File: src/rtl/mem_port_arbiter.sv
// Round-robin arbiter sharing one memory port between instruction fetch (0)
// and load/store (1), with grant hold for the whole access and an ack timeout.

module mem_port_mux2 #(
  parameter int W = 1
) (
  input  logic         s,
  input  logic [W-1:0] a,
  input  logic [W-1:0] b,
  output logic [W-1:0] y
);
  assign y = s ? b : a;
endmodule

// Handshake: a requester raises req with stable addr/we/wdata and holds it
// until its done pulse; done (with err on timeout) ends the access, and a req
// still high in the done cycle is arbitrated as a fresh request.
module mem_port_arbiter #(
  parameter int ADDR_W  = 32,
  parameter int DATA_W  = 32,
  parameter int TIMEOUT = 16
) (
  input  logic              clk,
  input  logic              rst_n,
  input  logic              req0,
  input  logic              req1,
  input  logic [ADDR_W-1:0] addr0,
  input  logic [ADDR_W-1:0] addr1,
  input  logic              we0,
  input  logic              we1,
  input  logic [DATA_W-1:0] wdata0,
  input  logic [DATA_W-1:0] wdata1,
  output logic              gnt0,
  output logic              gnt1,
  output logic              done0,
  output logic              done1,
  output logic [DATA_W-1:0] rdata,
  output logic              err,
  output logic              sel,
  output logic              mem_en,
  output logic [ADDR_W-1:0] mem_addr,
  output logic              mem_we,
  output logic [DATA_W-1:0] mem_wdata,
  input  logic [DATA_W-1:0] mem_rdata,
  input  logic              mem_ack,
  output logic              dbg_state,
  output logic              dbg_prio
);

  localparam logic [0:0] IDLE   = 1'b0;
  localparam logic [0:0] ACCESS = 1'b1;

  localparam int CNT_W = (TIMEOUT > 1) ? $clog2(TIMEOUT) : 1;
  localparam logic [CNT_W-1:0] CNT_LAST = CNT_W'(TIMEOUT - 1);

  logic [0:0]       state;
  logic             prio;
  logic [CNT_W-1:0] cnt;
  logic             win;
  logic             we_mux;
  logic             timeout_hit;

  // A lone requester wins outright; on contention the pointer decides.
  assign win         = (req0 & req1) ? prio : req1;
  assign timeout_hit = (cnt == CNT_LAST);

  mem_port_mux2 #(.W(ADDR_W)) u_addr_mux (
    .s(sel), .a(addr0), .b(addr1), .y(mem_addr)
  );

  mem_port_mux2 #(.W(1)) u_we_mux (
    .s(sel), .a(we0), .b(we1), .y(we_mux)
  );

  mem_port_mux2 #(.W(DATA_W)) u_wdata_mux (
    .s(sel), .a(wdata0), .b(wdata1), .y(mem_wdata)
  );

  assign mem_we    = mem_en & we_mux;
  assign dbg_state = state;
  assign dbg_prio  = prio;

  always_ff @(posedge clk or negedge rst_n) begin
    if (!rst_n) begin
      state  <= IDLE;
      prio   <= 1'b0;
      cnt    <= '0;
      sel    <= 1'b0;
      gnt0   <= 1'b0;
      gnt1   <= 1'b0;
      mem_en <= 1'b0;
      done0  <= 1'b0;
      done1  <= 1'b0;
      err    <= 1'b0;
      rdata  <= '0;
    end else begin
      done0 <= 1'b0;
      done1 <= 1'b0;
      err   <= 1'b0;
      case (state)
        IDLE: begin
          if (req0 | req1) begin
            state  <= ACCESS;
            sel    <= win;
            gnt0   <= ~win;
            gnt1   <= win;
            mem_en <= 1'b1;
            cnt    <= '0;
          end
        end
        ACCESS: begin
          // An ack on the last allowed cycle still counts as a clean completion.
          if (mem_ack || timeout_hit) begin
            state  <= IDLE;
            gnt0   <= 1'b0;
            gnt1   <= 1'b0;
            mem_en <= 1'b0;
            prio   <= ~sel;
            done0  <= ~sel;
            done1  <= sel;
            err    <= ~mem_ack;
            if (mem_ack && !we_mux) begin
              rdata <= mem_rdata;
            end
          end else begin
            cnt <= cnt + 1'b1;
          end
        end
        default: state <= IDLE;
      endcase
    end
  end

endmodule
File: config.mk
export PLATFORM = asap7
export DESIGN_NAME = mem_port_arbiter
export DESIGN_NICKNAME = d
export VERILOG_FILES = /design/src/rtl/mem_port_arbiter.sv
export SDC_FILE = /design/constraint.sdc
export NUM_CORES = 1
export LEC_CHECK = 0
export BUFFER_PORTS_ARGS = -buffer_cell BUFx2_ASAP7_75t_R
export CORE_UTILIZATION = 41
export CORNER = TC
export CTS_CLUSTER_SIZE = 30
export DETAILED_ROUTE_END_ITERATION = 8
export PLACE_DENSITY = 0.88
export SYNTH_ARGS = -nofsm -noshare
export SYNTH_HDL_FRONTEND = slang
export SYNTH_SLANG_ARGS = --single-unit
File: constraint.sdc
# times in ps, capacitances in fF
create_clock -name clk -period 310 [get_ports clk]
set_clock_uncertainty 10 [all_clocks]
set_input_delay 46.5 -clock clk [delete_from_list [all_inputs] [get_ports clk]]
set_output_delay 46.5 -clock clk [all_outputs]
set_load 2 [all_outputs]
File: asap7_excerpts/config.mk
# Some lines of asap7/config.mk
# The design's config.mk overrides what is set with ?=.
export DONT_USE_CELLS          = *x1p*_ASAP7* *xp*_ASAP7*
export DONT_USE_CELLS          += SDF* ICG*
export IO_PLACER_H             ?= M4
export IO_PLACER_V             ?= M5
export MIN_ROUTING_LAYER       ?= M2
export MIN_CLK_ROUTING_LAYER   ?= M4
export MAX_ROUTING_LAYER       ?= M7
File: asap7_excerpts/tech.lef
# Some lines of asap7/lef/asap7_tech_1x_201209.lef
LAYER M2
  TYPE ROUTING ;
  DIRECTION HORIZONTAL ;
  WIDTH 0.018 ;
  PITCH 0.045 0.036 ;
END M2
LAYER M3
  TYPE ROUTING ;
  DIRECTION VERTICAL ;
  PITCH 0.036 ;
  WIDTH 0.018 ;
END M3
LAYER M4
  TYPE ROUTING ;
  DIRECTION HORIZONTAL ;
  PITCH 0.048 ;
  WIDTH 0.024 ;
END M4
LAYER M5
  TYPE ROUTING ;
  DIRECTION VERTICAL ;
  PITCH 0.048 ;
  WIDTH 0.024 ;
END M5
LAYER M6
  TYPE ROUTING ;
  DIRECTION HORIZONTAL ;
  PITCH 0.064 ;
  WIDTH 0.032 ;
END M6
LAYER M7
  TYPE ROUTING ;
  DIRECTION VERTICAL ;
  PITCH 0.064 ;
  WIDTH 0.032 ;
  TYPE ROUTING ;
  DIRECTION VERTICAL ;
END M7
# Some lines of asap7/lef/asap7sc7p5t_28_R_1x_220121a.lef
SITE asap7sc7p5t
  CLASS CORE ;
  SIZE 0.054 BY 0.270 ;
END asap7sc7p5t
File: asap7_excerpts/setRC.tcl
# Some lines of asap7/setRC.tcl
# kohm/um and fF/um, for estimates until the routed wires are extracted.
set_layer_rc -layer M2 -resistance 4.62311E-02 -capacitance 1.84542E-01
set_layer_rc -layer M3 -resistance 3.63251E-02 -capacitance 1.53955E-01
set_layer_rc -layer M4 -resistance 2.03083E-02 -capacitance 1.89434E-01
set_layer_rc -layer M5 -resistance 1.93005E-02 -capacitance 1.71593E-01
set_layer_rc -layer M6 -resistance 1.18619E-02 -capacitance 1.76146E-01
set_layer_rc -layer M7 -resistance 1.25311E-02 -capacitance 1.47030E-01
set_wire_rc -signal -resistance 3.23151E-02 -capacitance 1.73323E-01
set_wire_rc -clock -resistance 5.13971E-02 -capacitance 1.44549E-01
File: asap7_excerpts/cells.lib
/* An excerpt, not the whole library; the values are those that the flow read. Cells: for some kinds
   of gate, the type with the most total area after synthesis of run 1. It also covers part of the
   worst setup path after synthesis of run 1. Some of that path's arcs have their delay table, with
   only the index points near the path's slews and loads. Further tables are examples, with their
   first few index points only. All files have the units and conditions of the first. Other cells,
   attributes and tables are omitted. */
/* asap7/lib/NLDM/asap7sc7p5t_AO_RVT_TT_nldm_211120.lib.gz */
library (asap7sc7p5t_AO_RVT_TT_nldm_211120) {
  delay_model : table_lookup;
  capacitive_load_unit (1,ff);
  leakage_power_unit : "1pW";
  time_unit : "1ps";
  voltage_unit : "1V";
  input_threshold_pct_fall : 50;
  input_threshold_pct_rise : 50;
  nom_temperature : 25;
  nom_voltage : 0.7;
  output_threshold_pct_fall : 50;
  output_threshold_pct_rise : 50;
  slew_lower_threshold_pct_fall : 10;
  slew_lower_threshold_pct_rise : 10;
  slew_upper_threshold_pct_fall : 90;
  slew_upper_threshold_pct_rise : 90;
  operating_conditions (PVT_0P7V_25C) {
    process : 1;
    temperature : 25;
    voltage : 0.7;
  }
  lu_table_template (delay_template_7x7_x1) {
    variable_1 : input_net_transition;
    variable_2 : total_output_net_capacitance;
  }
  power_lut_template (power_template_7x7_x1) {
    variable_1 : input_transition_time;
    variable_2 : total_output_net_capacitance;
  }
  cell (AO21x1_ASAP7_75t_R) {
    area : 0.08748;
    leakage_power () {
      value : 121.333;
    }
    pin (Y) {
      direction : output;
      function : "(A1 * A2) + (B)";
      max_capacitance : 46.08;
      timing () {
        related_pin : "A1";
        timing_sense : positive_unate;
        timing_type : combinational;
        cell_rise (delay_template_7x7_x1) {
          index_1 ("10, 20, 40");
          index_2 ("0.72, 1.44, 2.88, 5.76");
          values ( \
            "17.9467, 21.2481, 27.2445, 38.7606", \
            "20.0007, 23.3056, 29.3142, 40.8346", \
            "23.2077, 26.5691, 32.6803, 44.2963" \
          );
        }
      }
      internal_power () {
        related_pin : "B";
        when : "(!A1 * !A2)";
        rise_power (power_template_7x7_x1) {
          index_1 ("5, 10");
          index_2 ("0.72, 1.44, 2.88");
          values ( \
            "0.101072, 0.105126, 0.108445", \
            "0.096912, 0.100737, 0.104178" \
          );
        }
      }
    }
    pin (A1) {
      direction : input;
      capacitance : 0.556025;
    }
    pin (A2) {
      direction : input;
      capacitance : 0.57002;
    }
    pin (B) {
      direction : input;
      capacitance : 0.570737;
    }
  }
}
/* asap7/lib/NLDM/asap7sc7p5t_INVBUF_RVT_TT_nldm_220122.lib.gz */
library (asap7sc7p5t_INVBUF_RVT_TT_nldm_211120) {
  lu_table_template (delay_template_7x7_x1) {
    variable_1 : input_net_transition;
    variable_2 : total_output_net_capacitance;
  }
  cell (BUFx2_ASAP7_75t_R) {
    area : 0.0729;
    leakage_power () {
      value : 136.426;
    }
    pin (Y) {
      direction : output;
      function : "A";
      max_capacitance : 92.16;
      timing () {
        related_pin : "A";
        timing_sense : positive_unate;
        timing_type : combinational;
        cell_rise (delay_template_7x7_x1) {
          index_1 ("20, 40");
          index_2 ("1.44, 2.88, 5.76, 11.52");
          values ( \
            "22.2077, 25.515, 31.5351, 43.0399", \
            "27.6291, 31.04, 37.1229, 48.6769" \
          );
        }
      }
    }
    pin (A) {
      direction : input;
      capacitance : 0.534279;
    }
  }
  cell (INVx1_ASAP7_75t_R) {
    area : 0.04374;
    leakage_power () {
      value : 51.1588;
    }
    pin (Y) {
      direction : output;
      function : "!A";
      max_capacitance : 46.08;
      timing () {
        related_pin : "A";
        timing_sense : negative_unate;
        timing_type : combinational;
        cell_rise (delay_template_7x7_x1) {
          index_1 ("20, 40");
          index_2 ("1.44, 2.88");
          values ( \
            "15.2686, 21.1646", \
            "20.6986, 28.2361" \
          );
        }
      }
    }
    pin (A) {
      direction : input;
      capacitance : 0.619928;
    }
  }
}
/* asap7/lib/NLDM/asap7sc7p5t_SEQ_RVT_TT_nldm_220123.lib */
library (asap7sc7p5t_SEQ_RVT_TT_nldm_220123) {
  lu_table_template (delay_template_7x7) {
    variable_1 : input_net_transition;
    variable_2 : total_output_net_capacitance;
  }
  power_lut_template (passive_power_template_7x1) {
    variable_1 : input_transition_time;
  }
  cell (DFFASRHQNx1_ASAP7_75t_R) {
    area : 0.37908;
    leakage_power () {
      value : 288.555;
    }
    pin (QN) {
      direction : output;
      function : "IQN";
      max_capacitance : 46.08;
      timing () {
        related_pin : "CLK";
        timing_sense : non_unate;
        timing_type : rising_edge;
        cell_fall (delay_template_7x7) {
          index_1 ("5, 10");
          index_2 ("1.44, 2.88, 5.76");
          values ( \
            "58.133, 67.2161, 80.6453", \
            "59.8579, 68.9454, 82.3745" \
          );
        }
      }
    }
    pin (CLK) {
      direction : input;
      capacitance : 0.462899;
      internal_power () {
        when : "(!D * !RESETN * !SETN * !QN)";
        rise_power (passive_power_template_7x1) {
          index_1 ("5, 10, 20");
          values ( \
            "0.267014, 0.264108, 0.259228" \
          );
        }
      }
    }
    pin (D) {
      direction : input;
      capacitance : 0.561679;
    }
    pin (RESETN) {
      direction : input;
      capacitance : 0.73979;
    }
    pin (SETN) {
      direction : input;
      capacitance : 1.07945;
    }
    ff (IQN,IQNN) {
      clear : "!SETN";
      clocked_on : "CLK";
      next_state : "!D";
      preset : "!RESETN";
    }
  }
}
/* asap7/lib/NLDM/asap7sc7p5t_SIMPLE_RVT_TT_nldm_211120.lib.gz */
library (asap7sc7p5t_SIMPLE_RVT_TT_nldm_211120) {
  cell (AND2x2_ASAP7_75t_R) {
    area : 0.08748;
    leakage_power () {
      value : 149.786;
    }
    pin (Y) {
      direction : output;
      function : "(A * B)";
      max_capacitance : 92.16;
    }
    pin (A) {
      direction : input;
      capacitance : 0.483326;
    }
    pin (B) {
      direction : input;
      capacitance : 0.526322;
    }
  }
}
Word-level counts from Yosys, hierarchy flattened. Cells that the tools add are included.

Register bits: 45. Bits in latches: 0. Bits in writable memories: 0. Memory bits (read-only): 0. Input port bits: 167. Output and inout bits: 106. Logic and storage cells: 54. Memories: 0.

$add $sub $neg: 1. $mul: 0. Divide/modulo/power cells: 0. Magnitude comparators: 0. Equal/unequal tests: 4. Shifts and indexed selects: 0. Muxes and demuxes: 23. Bitwise logic cells: 7. Reductions and logical operators: 8.

Operators with widths (count): 32-bit two-way mux (2); 1-bit two-way mux (14); 4-bit two-way mux (2); 1-bit case mux with 2 select lines (4); 4-bit case mux with 2 select lines (1); 2-bit AND reduction (4); 4-bit by 1-bit adder with 4-bit output, second input constant (1); 4-bit equality test, second input constant (1); 2-bit inequality test, second input constant (2); 1-bit inverter (4); 3-bit AND reduction (1); 1-bit AND (2); 2-bit by 1-bit inequality test with 1-bit output, second input constant (1); 1-bit logical AND (1); 1-bit zero test (1); 1-bit logical OR (1); 1-bit bitwise OR (1).

Logic depth before layout (Yosys ltp). Gate-level depths: netlist of run 1.

Depth in word-level cells: 5. Gate-level depth with buffers: 6. Depth with buffers taken out: 4.

Cells and area by module. From an unflattened synthesis of run 1, not the netlist that was laid out.

Cell total of the unflattened synthesis: 352. Area, all modules: 44.731 um^2.

Modules (own cells, without submodules): mem_port_arbiter (instances 1, cells each 207, area each 30.501 um^2, sequential area each 17.059 um^2); mem_port_mux2 at u_addr_mux ... (instances 2, cells each 71, area each 6.969 um^2, sequential area each 0.000 um^2); mem_port_mux2 at u_we_mux (instances 1, cells each 3, area each 0.292 um^2, sequential area each 0.000 um^2).

Least setup slack after synthesis of run 1. Ideal clock, no wire load.

Path type: register to output. From: reg sel. To: out mem_addr[10]. Data arrival time: 189.3 ps. Data required time: 253.5 ps. Path slack: 64.2 ps. Stages on the path, launching flop included: 5. Path buffers: 2. Path through: DFFASRHQNx1 -> INVx1 -> BUFx2 -> BUFx2 -> AO21x1.

Word-level cells in the longest chain between the ends: 1.

RTL lines: start: declaration (line 39) `output logic sel,`; start signal: assignment (line 104) `sel <= win;`; 32-bit two-way mux (line 12) `assign y = s ? b : a;`; end: declaration (line 41) `output logic [ADDR_W-1:0] mem_addr,`.

No other way between the ends.

Final worst setup path of run 1.
From: reg sel. To: out mem_wdata[19].

Word-level cells in the longest chain between the ends: 1.

RTL lines: 32-bit two-way mux (line 12); end: declaration (line 43) `output logic [DATA_W-1:0] mem_wdata,`.

No other way between the ends.

Use of the excerpt's cells after synthesis of run 1.
Cells by type: DFFASRHQNx1 (count 45, area of all instances 17.059 um^2); AO21x1 (count 102, area of all instances 8.923 um^2); AND2x2 (count 66, area of all instances 5.774 um^2); INVx1 (count 44, area of all instances 1.925 um^2); BUFx2 (count 20, area of all instances 1.458 um^2); types not in the excerpt (15) (count 66, area of all instances 6.182 um^2); all cells (count 343, area of all instances 41.320 um^2).

Worst setup path after synthesis of run 1, arc by arc. Ideal clock, no wire load.

Path type: register to output. Clock arrival at the launching flip-flop: 0.0 ps.

Arcs: DFFASRHQNx1 (timing arc CLK to QN, edge in and out rise to fall, slew at the input 0.0 ps, fanout 5, load capacitance 2.69 fF, arc delay 64.3 ps); INVx1 (timing arc A to Y, edge in and out fall to rise, slew at the input 36.8 ps, fanout 4, load capacitance 2.70 fF, arc delay 26.2 ps); BUFx2 (timing arc A to Y, edge in and out rise to rise, slew at the input 31.8 ps, fanout 10, load capacitance 6.78 fF, arc delay 36.9 ps); BUFx2 (timing arc A to Y, edge in and out rise to rise, slew at the input 33.6 ps, fanout 10, load capacitance 5.56 fF, arc delay 34.9 ps); AO21x1 (timing arc A1 to Y, edge in and out rise to rise, slew at the input 28.4 ps, fanout 1, load capacitance 2.00 fF, arc delay 27.0 ps).

Data arrival time: 189.3 ps. Data required time: 253.5 ps. Path slack: 64.2 ps.

==> results of run 1 <==
## worst paths after layout
kind	start	to	slack [ps]	depth (start not counted)
setup reg to reg	sel	rdata[20]	20	7
max in group asynchronous	rst_n	cnt[2]	238	1
hold / removal	mem_rdata[4]	rdata[4]	3	3
min in group asynchronous	rst_n	rdata[10]	13	1
setup / recovery	sel	mem_wdata[19]	-0.4	5
hold reg to reg	gnt1	gnt1	45	1
## power breakdown
group          internal [mW]  switching (mW)  leakage [nW]  total, mW
logic                  0.419           0.392          42.1      0.811
registers              0.261          0.0313          7.56      0.293
clock network         0.0232          0.0565         0.614     0.0797
total                  0.703           0.480          50.3       1.18
## flip-flops by register name (all words and copies together) (netlist names)
name	flops
sel	1
mem_en	1
done1	1
err	1
done0	1
cnt	4
gnt0	1
rdata	32
dbg_prio	1
dbg_state	1
gnt1	1
## routing by layer
metal,global-route usage [%],wire [um],vias to the layer above
M1,-,-,1704
M2,25.4,506,2265
M3,21.3,622,453
M4,5.05,205,124
M5,5.36,113,0
M6,0,0,0
M7,0,0,-
## cells in the final DEF (no fill, tap or decap), types with 3 or more instances in the layout
master / synthesis / layout
BUFx2: 20 / 269
AO21x1: 102 / 102
AND2x2: 66 / 65
DFFASRHQNx1: 45 / 45
TIEHIx1: 1 / 45
INVx1: 44 / 43
AND3x1: 31 / 31
BUFx3: 3 / 22
NOR2x1: 6 / 6
OA21x2: 4 / 4
NAND2x1: 4 / 4
OR3x1: 3 / 3
## cells by family after synthesis
logic type | count (synthesis)
AND/OR/NAND/NOR | 113
other | 1
buffers and inverters | 70
AO/OA/AOI/OAI | 114
flip-flops | 45
## through the flow
| step | power [mW] | setup TNS [ps] | std cells |
|---|---|---|---|
| after floorplan | 0.801 | 0 | 387 |
| after global placement | 1.05 | 0 | 713 |
| after detailed placement | 1.05 | 0 | 713 |
| after CTS | 1.17 | 0 | 730 |
| after global routing | 1.23 | -150 | 734 |
| final | 1.18 | -1.10 | 734 |
## final cells by class
type / count / area (um^2)
flip-flops and latches: 45 / 17.1
clock inverters: 2 / 0.175
repair buffers: 292 / 22.5
inverters: 45 / 2.04
clock buffers: 6 / 0.437
well taps: 72 / 2.10
tie cells: 45 / 1.97
multi-input cells: 227 / 20.3
fillers: 503 / 30.5
## timing repair
action | 4_1_cts | 5_1_grt
hold endpoints to repair | 2 | 5
setup buffers | 4 | 0
pin swaps | 1 | 1
setup endpoints to repair | 65 | 65
resized for setup | 12 | 22
gates cloned | 3 | 1
hold buffers | 2 | 5
## cell usage after synthesis
library cell    n
INVx1          44
OA21x2          4
OR3x1           3
AOI21x1         2
TIEHIx1         1
AO32x1          2
AO21x1        102
AND3x1         31
INVx3           1
BUFx6f          2
OR4x1           2
AO21x2          2
NOR2x1          6
AND2x2         66
BUFx3           3
OAI21x1         2
BUFx2          20
NOR2x2          1
NAND2x1         4
DFFASRHQNx1    45
## critical path: cells and delay by family, from the launching register on
kind / cells / cell delay (ps)
buf+inv: 3 / 73
compound gates: 1 / 22
flops: 1 / 72
simple gates: 1 / 25
==> metrics, run 1 <==
fin area 66.6 um^2; Total GRT Usage 11.5%; Worst-Margin Slew 197 ps; Slowest-stage cell, CP DFFASRHQNx1; Post-DP Area 64.0 um^2; Worst-Skew Late Latency 56 ps; syn avg cell area 0.120 um^2; Core Region 97.1 um^2; adder-cell share of the synthesized area 0%; drt drc 0; worst path cell trace BUFx6f > BUFx12f > AND2x2 > AO21x1 > BUFx3; die height 12.0 um; Layout Nets 828; Fmax 3220 MHz; Synth area leader DFFASRHQNx1; top cell type's share of synthesized area 41.3%; Compound-Gate Fraction of Synth Area 24.8%; Worst Path Required 254 ps; clk buf depth 2; Crit. End Element output port; failing checks negative setup slack; minimum clock period 310 ps; vias in the first global route 4253; startpoint types register; Worst VDD drop 0.00584 V; RSZ-0062 raised after global routing yes; Yosys warning total 1; Total Routed Length 1450 um; Final HPWL DP 1170 um; ANT cells 0; xor and xnor area share after synthesis 0%; Reg clk slew, reported paths 41 ps; DRT Pass-1 Iters 2; cell area after synthesis 41.3 um^2; pre-CTS setup slack 54.9 ps; cell row count 36; CTS tree done; Yosys reg bits 45; Routed Antenna Nets 0; Area Overhead vs Synth 61.1%; H-tree levels 2; fin. max-slew vios 0; initial DRC count 86; Die X 12.0 um; worst hold-check path type primary input to register; DR vias/cell 6.19; Final Cycle Share 100%; Power Density 17800 nW/um^2; total grt overflow 0; Max Cap Viol 0; largest net degree at the start of global routing 55; routed via count 4546; WL/cell 1.97 um; Clock Sink Count 45; Placer Congestion 0.572; final setup fails 4; Leakage 50.3 nW; final core occ 68.5%; Seq/Total Area, Yosys 41.3%; I/O pins 273; PortBufs 272; Slew headroom 38.5%; Setup CP Type register to output port; TritonCTS Buffers 5; Area contributors post-synth DFFASRHQNx1 41%, AO21x1 22%, AND2x2 14%; setup ws final -0.426 ps; simple-gate share of the synthesized area 24.1%; Worst Path Max Fanout 33; Die ar. 145 um^2; status finished, violations left; CP max stage delay 72 ps; Starting Density 42.6%; Fin Hold WS 3.33 ps; first-pass GRT wire length 2190 um; CP Data Arrival Time 254 ps; CTS root buf BUFx2; Hold Violations, Final 0; largest family of logic cells by synthesized area compound AO/OA/AOI/OAI gates; Netlist cell types 20; Mapped Cells 343; layout cell share with drive strength beyond 1 56.6%
Power figures use the tool's default switching activity.
==> run 2, diff against run 1 <==
--- a/config.mk
+++ b/config.mk
@@ -8,6 +8,7 @@
 export BUFFER_PORTS_ARGS = -buffer_cell BUFx2_ASAP7_75t_R
 export CORE_UTILIZATION = 41
 export CORNER = TC
+export CTS_BUF_LIST = BUFx8_ASAP7_75t_R BUFx16f_ASAP7_75t_R
 export CTS_CLUSTER_SIZE = 30
 export DETAILED_ROUTE_END_ITERATION = 8
 export PLACE_DENSITY = 0.88
==> metrics, run 2 (synthesis results as in run 1) <==
status finished, final reports clean; RSZ-0062 raised after global routing yes; total grt overflow 0; final setup fails 0; I/O pins 273; initial DRC count 64; Die X 12.0 um; vias in the first global route 4162; CP max stage delay 73 ps; Worst VDD drop 0.00614 V; CP Data Arrival Time 250 ps; placed insts 713; Core Region 97.1 um^2; Tot Pwr 1.17 mW; worst reg-to-reg path cell count 6; Routed Antenna Nets 0; Layout Nets 817; TritonCTS Buffers 5; Crit. End Element output port; Fill cells 517; Placer Congestion 0.572; cell row count 36; die height 12.0 um; drt drc 0; worst hold-check path type primary input to register; Power Density 18000 nW/um^2; startpoint types register; fin. max-slew vios 0; Reg clk slew, reported paths 18 ps; Fmax 3260 MHz; Final Cycle Share 98.8%; Worst-Skew Late Latency 49 ps; DR vias/cell 6.10; Total Routed Length 1390 um; Register Area 17.1 um^2; commonest cells after routing, fill and taps aside 272 x BUFx2, 102 x AO21x1, 66 x AND2x2; max reg flops 32; Leakage 48.6 nW; Worst Path Max Fanout 66; post-cts hold buffer count 0; Die ar. 145 um^2; worst path cell trace BUFx10 > AND2x2 > AO21x1 > BUFx2; layout cell share with drive strength beyond 1 55.8%; Total GRT Usage 11.2%; Slowest-stage cell, CP DFFASRHQNx1; final non-filler cell total 723; first-pass GRT wire length 2130 um; Worst-Margin Slew 194 ps; minimum clock period 306 ps; pre-CTS setup slack 54.9 ps; routed via count 4412; Largest Register rdata; multi-input logic area 20.2 um^2; CTS root buf BUFx8; setup ws final 3.62 ps; WL/cell 1.92 um; Area Overhead vs Synth 58.2%; commonest non-fill, non-tap cell in the layout BUFx2; Max Cap Viol 0; Final TNS setup 0 ps; H-tree levels 2; clk buf depth 2; Slew headroom 39.3%; Starting Density 42.6%; largest net degree at the start of global routing 67; final core occ 67.3%; Worst Hold Depth 2; PortBufs 272; Clock Sink Count 45; ANT cells 0; Worst Path Required 254 ps; biggest regs rdata: 32 flops, cnt: 4 flops; Hold Violations, Final 0; Setup CP Type register to output port; CTS tree done; Final HPWL DP 1170 um; DRT Pass-1 Iters 3
==> run 2: changes by cell type in the layout (fill, tap and decap cells not counted), sizes merged <==
| cell | change |
|---|---|
| BUF | -12 |
| INV | +1 |
==> run 2: what timing repair did <==
action | 4_1_cts | 5_1_grt
setup buffers | 0 | 1
gates resized for setup | 0 | 3
endpoints found under the setup margin | 0 | 61
==> run 2: metrics by stage <==
stage / instance area [um^2] / hold WS (ps)
2_1_floorplan: 43.2 / 15.3
3_3_place_gp: 64.0 / 47.4
3_5_place_dp: 64.0 / 47.8
4_1_cts: 65.1 / 11.0
5_1_grt: 65.4 / 9.70
6_report: 65.4 / 10.7
==> run 2: path summary, 6_finish.rpt <==
check / slack (ps) / to / start
worst max-delay path: 4 / mem_wdata[30] / sel
worst min-delay path: 11 / rdata[9] / mem_rdata[9]
worst max register to register: 47 / rdata[10] / sel
worst min register to register: 47 / gnt1 / gnt1
max in group asynchronous: 229 / rdata[19] / rst_n
min in group asynchronous: 23 / rdata[10] / rst_n
==> run 2: per-layer routing <==
layer / wire [um] / global-route usage, % / up-vias
M1: - / - / 1682
M2: 499 / 25.1 / 2182
M3: 591 / 20.1 / 425
M4: 193 / 5.00 / 123
M5: 107 / 5.19 / 0
M6: 0 / 0 / 0
M7: 0 / 0 / -
==> run 2: critical path: cells and delay by family, from the launching register on <==
family | cells | cell delay, ps
buf+inv | 2 | 66
compound gates | 1 | 22
flops | 1 | 73
simple gates | 1 | 32
==> run 2: report_power, final <==
| part | total [mW] | switching [mW] | leakage, nW | internal, mW |
|---|---|---|---|---|
| combinational | 0.760 | 0.378 | 39.6 | 0.382 |
| sequential | 0.296 | 0.0321 | 7.56 | 0.263 |
| clock | 0.118 | 0.0587 | 1.42 | 0.0590 |
| total | 1.17 | 0.469 | 48.6 | 0.705 |
==> run 2: cell type report <==
cell class                 instances  share of cell area, %
timing repair buffer             281                   32.0
multi-input combinational        227                   30.9
sequential                        45                   26.1
tap                               72                   3.21
inverter                          45                   3.08
tie                               45                   3.01
clock buffer                       5                   1.34
clock inverter                     3                  0.335
==> run 3, diff against run 2 <==
--- a/config.mk
+++ b/config.mk
@@ -6,12 +6,14 @@
 export NUM_CORES = 1
 export LEC_CHECK = 0
 export BUFFER_PORTS_ARGS = -buffer_cell BUFx2_ASAP7_75t_R
+export CORE_ASPECT_RATIO = 0.7
 export CORE_UTILIZATION = 41
 export CORNER = TC
 export CTS_BUF_LIST = BUFx8_ASAP7_75t_R BUFx16f_ASAP7_75t_R
 export CTS_CLUSTER_SIZE = 30
 export DETAILED_ROUTE_END_ITERATION = 8
 export PLACE_DENSITY = 0.88
+export SKIP_CTS_REPAIR_TIMING = 1
 export SYNTH_ARGS = -nofsm -noshare
 export SYNTH_HDL_FRONTEND = slang
 export SYNTH_SLANG_ARGS = --single-unit
==> metrics, run 3 (synthesis results as in run 1) <==
drt drc 0; die height 10.4 um; max reg flops 32; final non-filler cell total 712; Reg clk slew, reported paths 17 ps; initial DRC count 90; Hold Violations, Final 0; Routed Antenna Nets 0; TritonCTS Buffers 5; CTS tree done; CTS root buf BUFx8; biggest regs rdata: 32 flops, cnt: 4 flops; PortBufs 272; Fill cells 563; CP Data Arrival Time 247 ps; Slew headroom 37.0%; Worst VDD drop 0.00505 V; status finished, final reports clean; largest net degree at the start of global routing 67; Setup CP Type register to output port; Post-DP Area 63.6 um^2; Switch Pwr 474 uW; H-tree levels 2; Crit. End Element output port; Leakage 49.2 nW; Die X 14.0 um; Final HPWL DP 1190 um; Final Cycle Share 98.0%; Clock Sink Count 45; startpoint types register; Fmax 3290 MHz; fin area 65.4 um^2; Reg power frac 24.6%; multi-input logic area 20.2 um^2; routed via count 4500; DRT Pass-1 Iters 4; placed insts 701; Final TNS setup 0 ps; Layout Nets 818; Fin Hold WS 10.9 ps; Area Overhead vs Synth 58.3%; total grt overflow 0; vias in the first global route 4300; minimum clock period 304 ps; worst hold-check path type primary input to register; Worst-Skew Late Latency 49 ps; clk buf depth 2; Comb power frac 64.8%; Largest Register rdata; Power Density 18300 nW/um^2; Core Region 96.7 um^2; Register Area 17.1 um^2; I/O pins 273; internal power 724 uW; Total GRT Usage 11.3%; cell row count 30; commonest non-fill, non-tap cell in the layout BUFx2; Max Cap Viol 0; fin. max-slew vios 0; DR vias/cell 6.32; Clock power frac 10.6%; first-pass GRT wire length 2120 um; commonest cells after routing, fill and taps aside 272 x BUFx2, 102 x AO21x1, 66 x AND2x2; RSZ-0062 raised after global routing no; Starting Density 42.7%; Placer Congestion 0.690; layout cell share with drive strength beyond 1 56.0%; final setup fails 0; WL/cell 2.00 um; Total Routed Length 1420 um; Worst Path Max Fanout 66; sw frac 39.6%; ANT cells 0; Die ar. 146 um^2; Worst Path Required 254 ps; Worst-Margin Slew 201 ps
-- run 3: cell count changes in the layout (fill, tap and decap cells not counted), sizes merged --
cell and delta:
INV -1, BUF +2
-- run 3: final cells by class --
class | instances | share of cell area (%)
repair buffers | 282 | 32.4
tie cells | 45 | 3.01
well taps | 60 | 2.68
inverters | 45 | 3.08
clock buffers | 6 | 1.61
multi-input cells | 227 | 30.9
flip-flops and latches | 45 | 26.1
clock inverters | 2 | 0.245
-- run 3: per-layer routing --
metal | global-route usage, % | wire length, um
M2 | 23.2 | 439
M3 | 20.9 | 612
M4 | 6.07 | 234
M5 | 5.58 | 135
M6 | 0 | 0
M7 | 0 | 0
-- run 3: through the flow --
step,utilization [%],power [mW],setup WS (ps)
floorplan,-,0.801,64.2
global placement,65.7,1.04,51.0
detailed placement,65.7,1.05,48.0
CTS,67.0,1.18,-5.37
global route,67.6,1.24,1.96
finish,67.6,1.20,6.26
-- run 3: power groups by stage --
stage	clock network [mW]	registers, mW	logic (mW)
final	0.127	0.295	0.776
after global routing	0.134	0.299	0.811
after CTS	0.128	0.298	0.754
after detailed placement	0	0.301	0.752
after global placement	0	0.298	0.744
after floorplan	0	0.292	0.509
-- run 3: worst max-delay path: stages, from the launching register on --
cell and delay [ps]:
DFFASRHQNx1 63, BUFx6f 25, INVx2 12, BUFx16f 28, AO21x1 33, BUFx2 22
-- run 3: final timing paths --
path	endpoint	depth (start not counted)	start	slack (ps)
worst max-delay path	mem_addr[1]	5	sel	6
worst min-delay path	rdata[9]	2	mem_rdata[9]	11
min in group asynchronous	rdata[2]	1	rst_n	19
max in group asynchronous	rdata[18]	1	rst_n	225
worst min register to register	gnt1	1	gnt1	48
worst max register to register	rdata[20]	6	sel	46
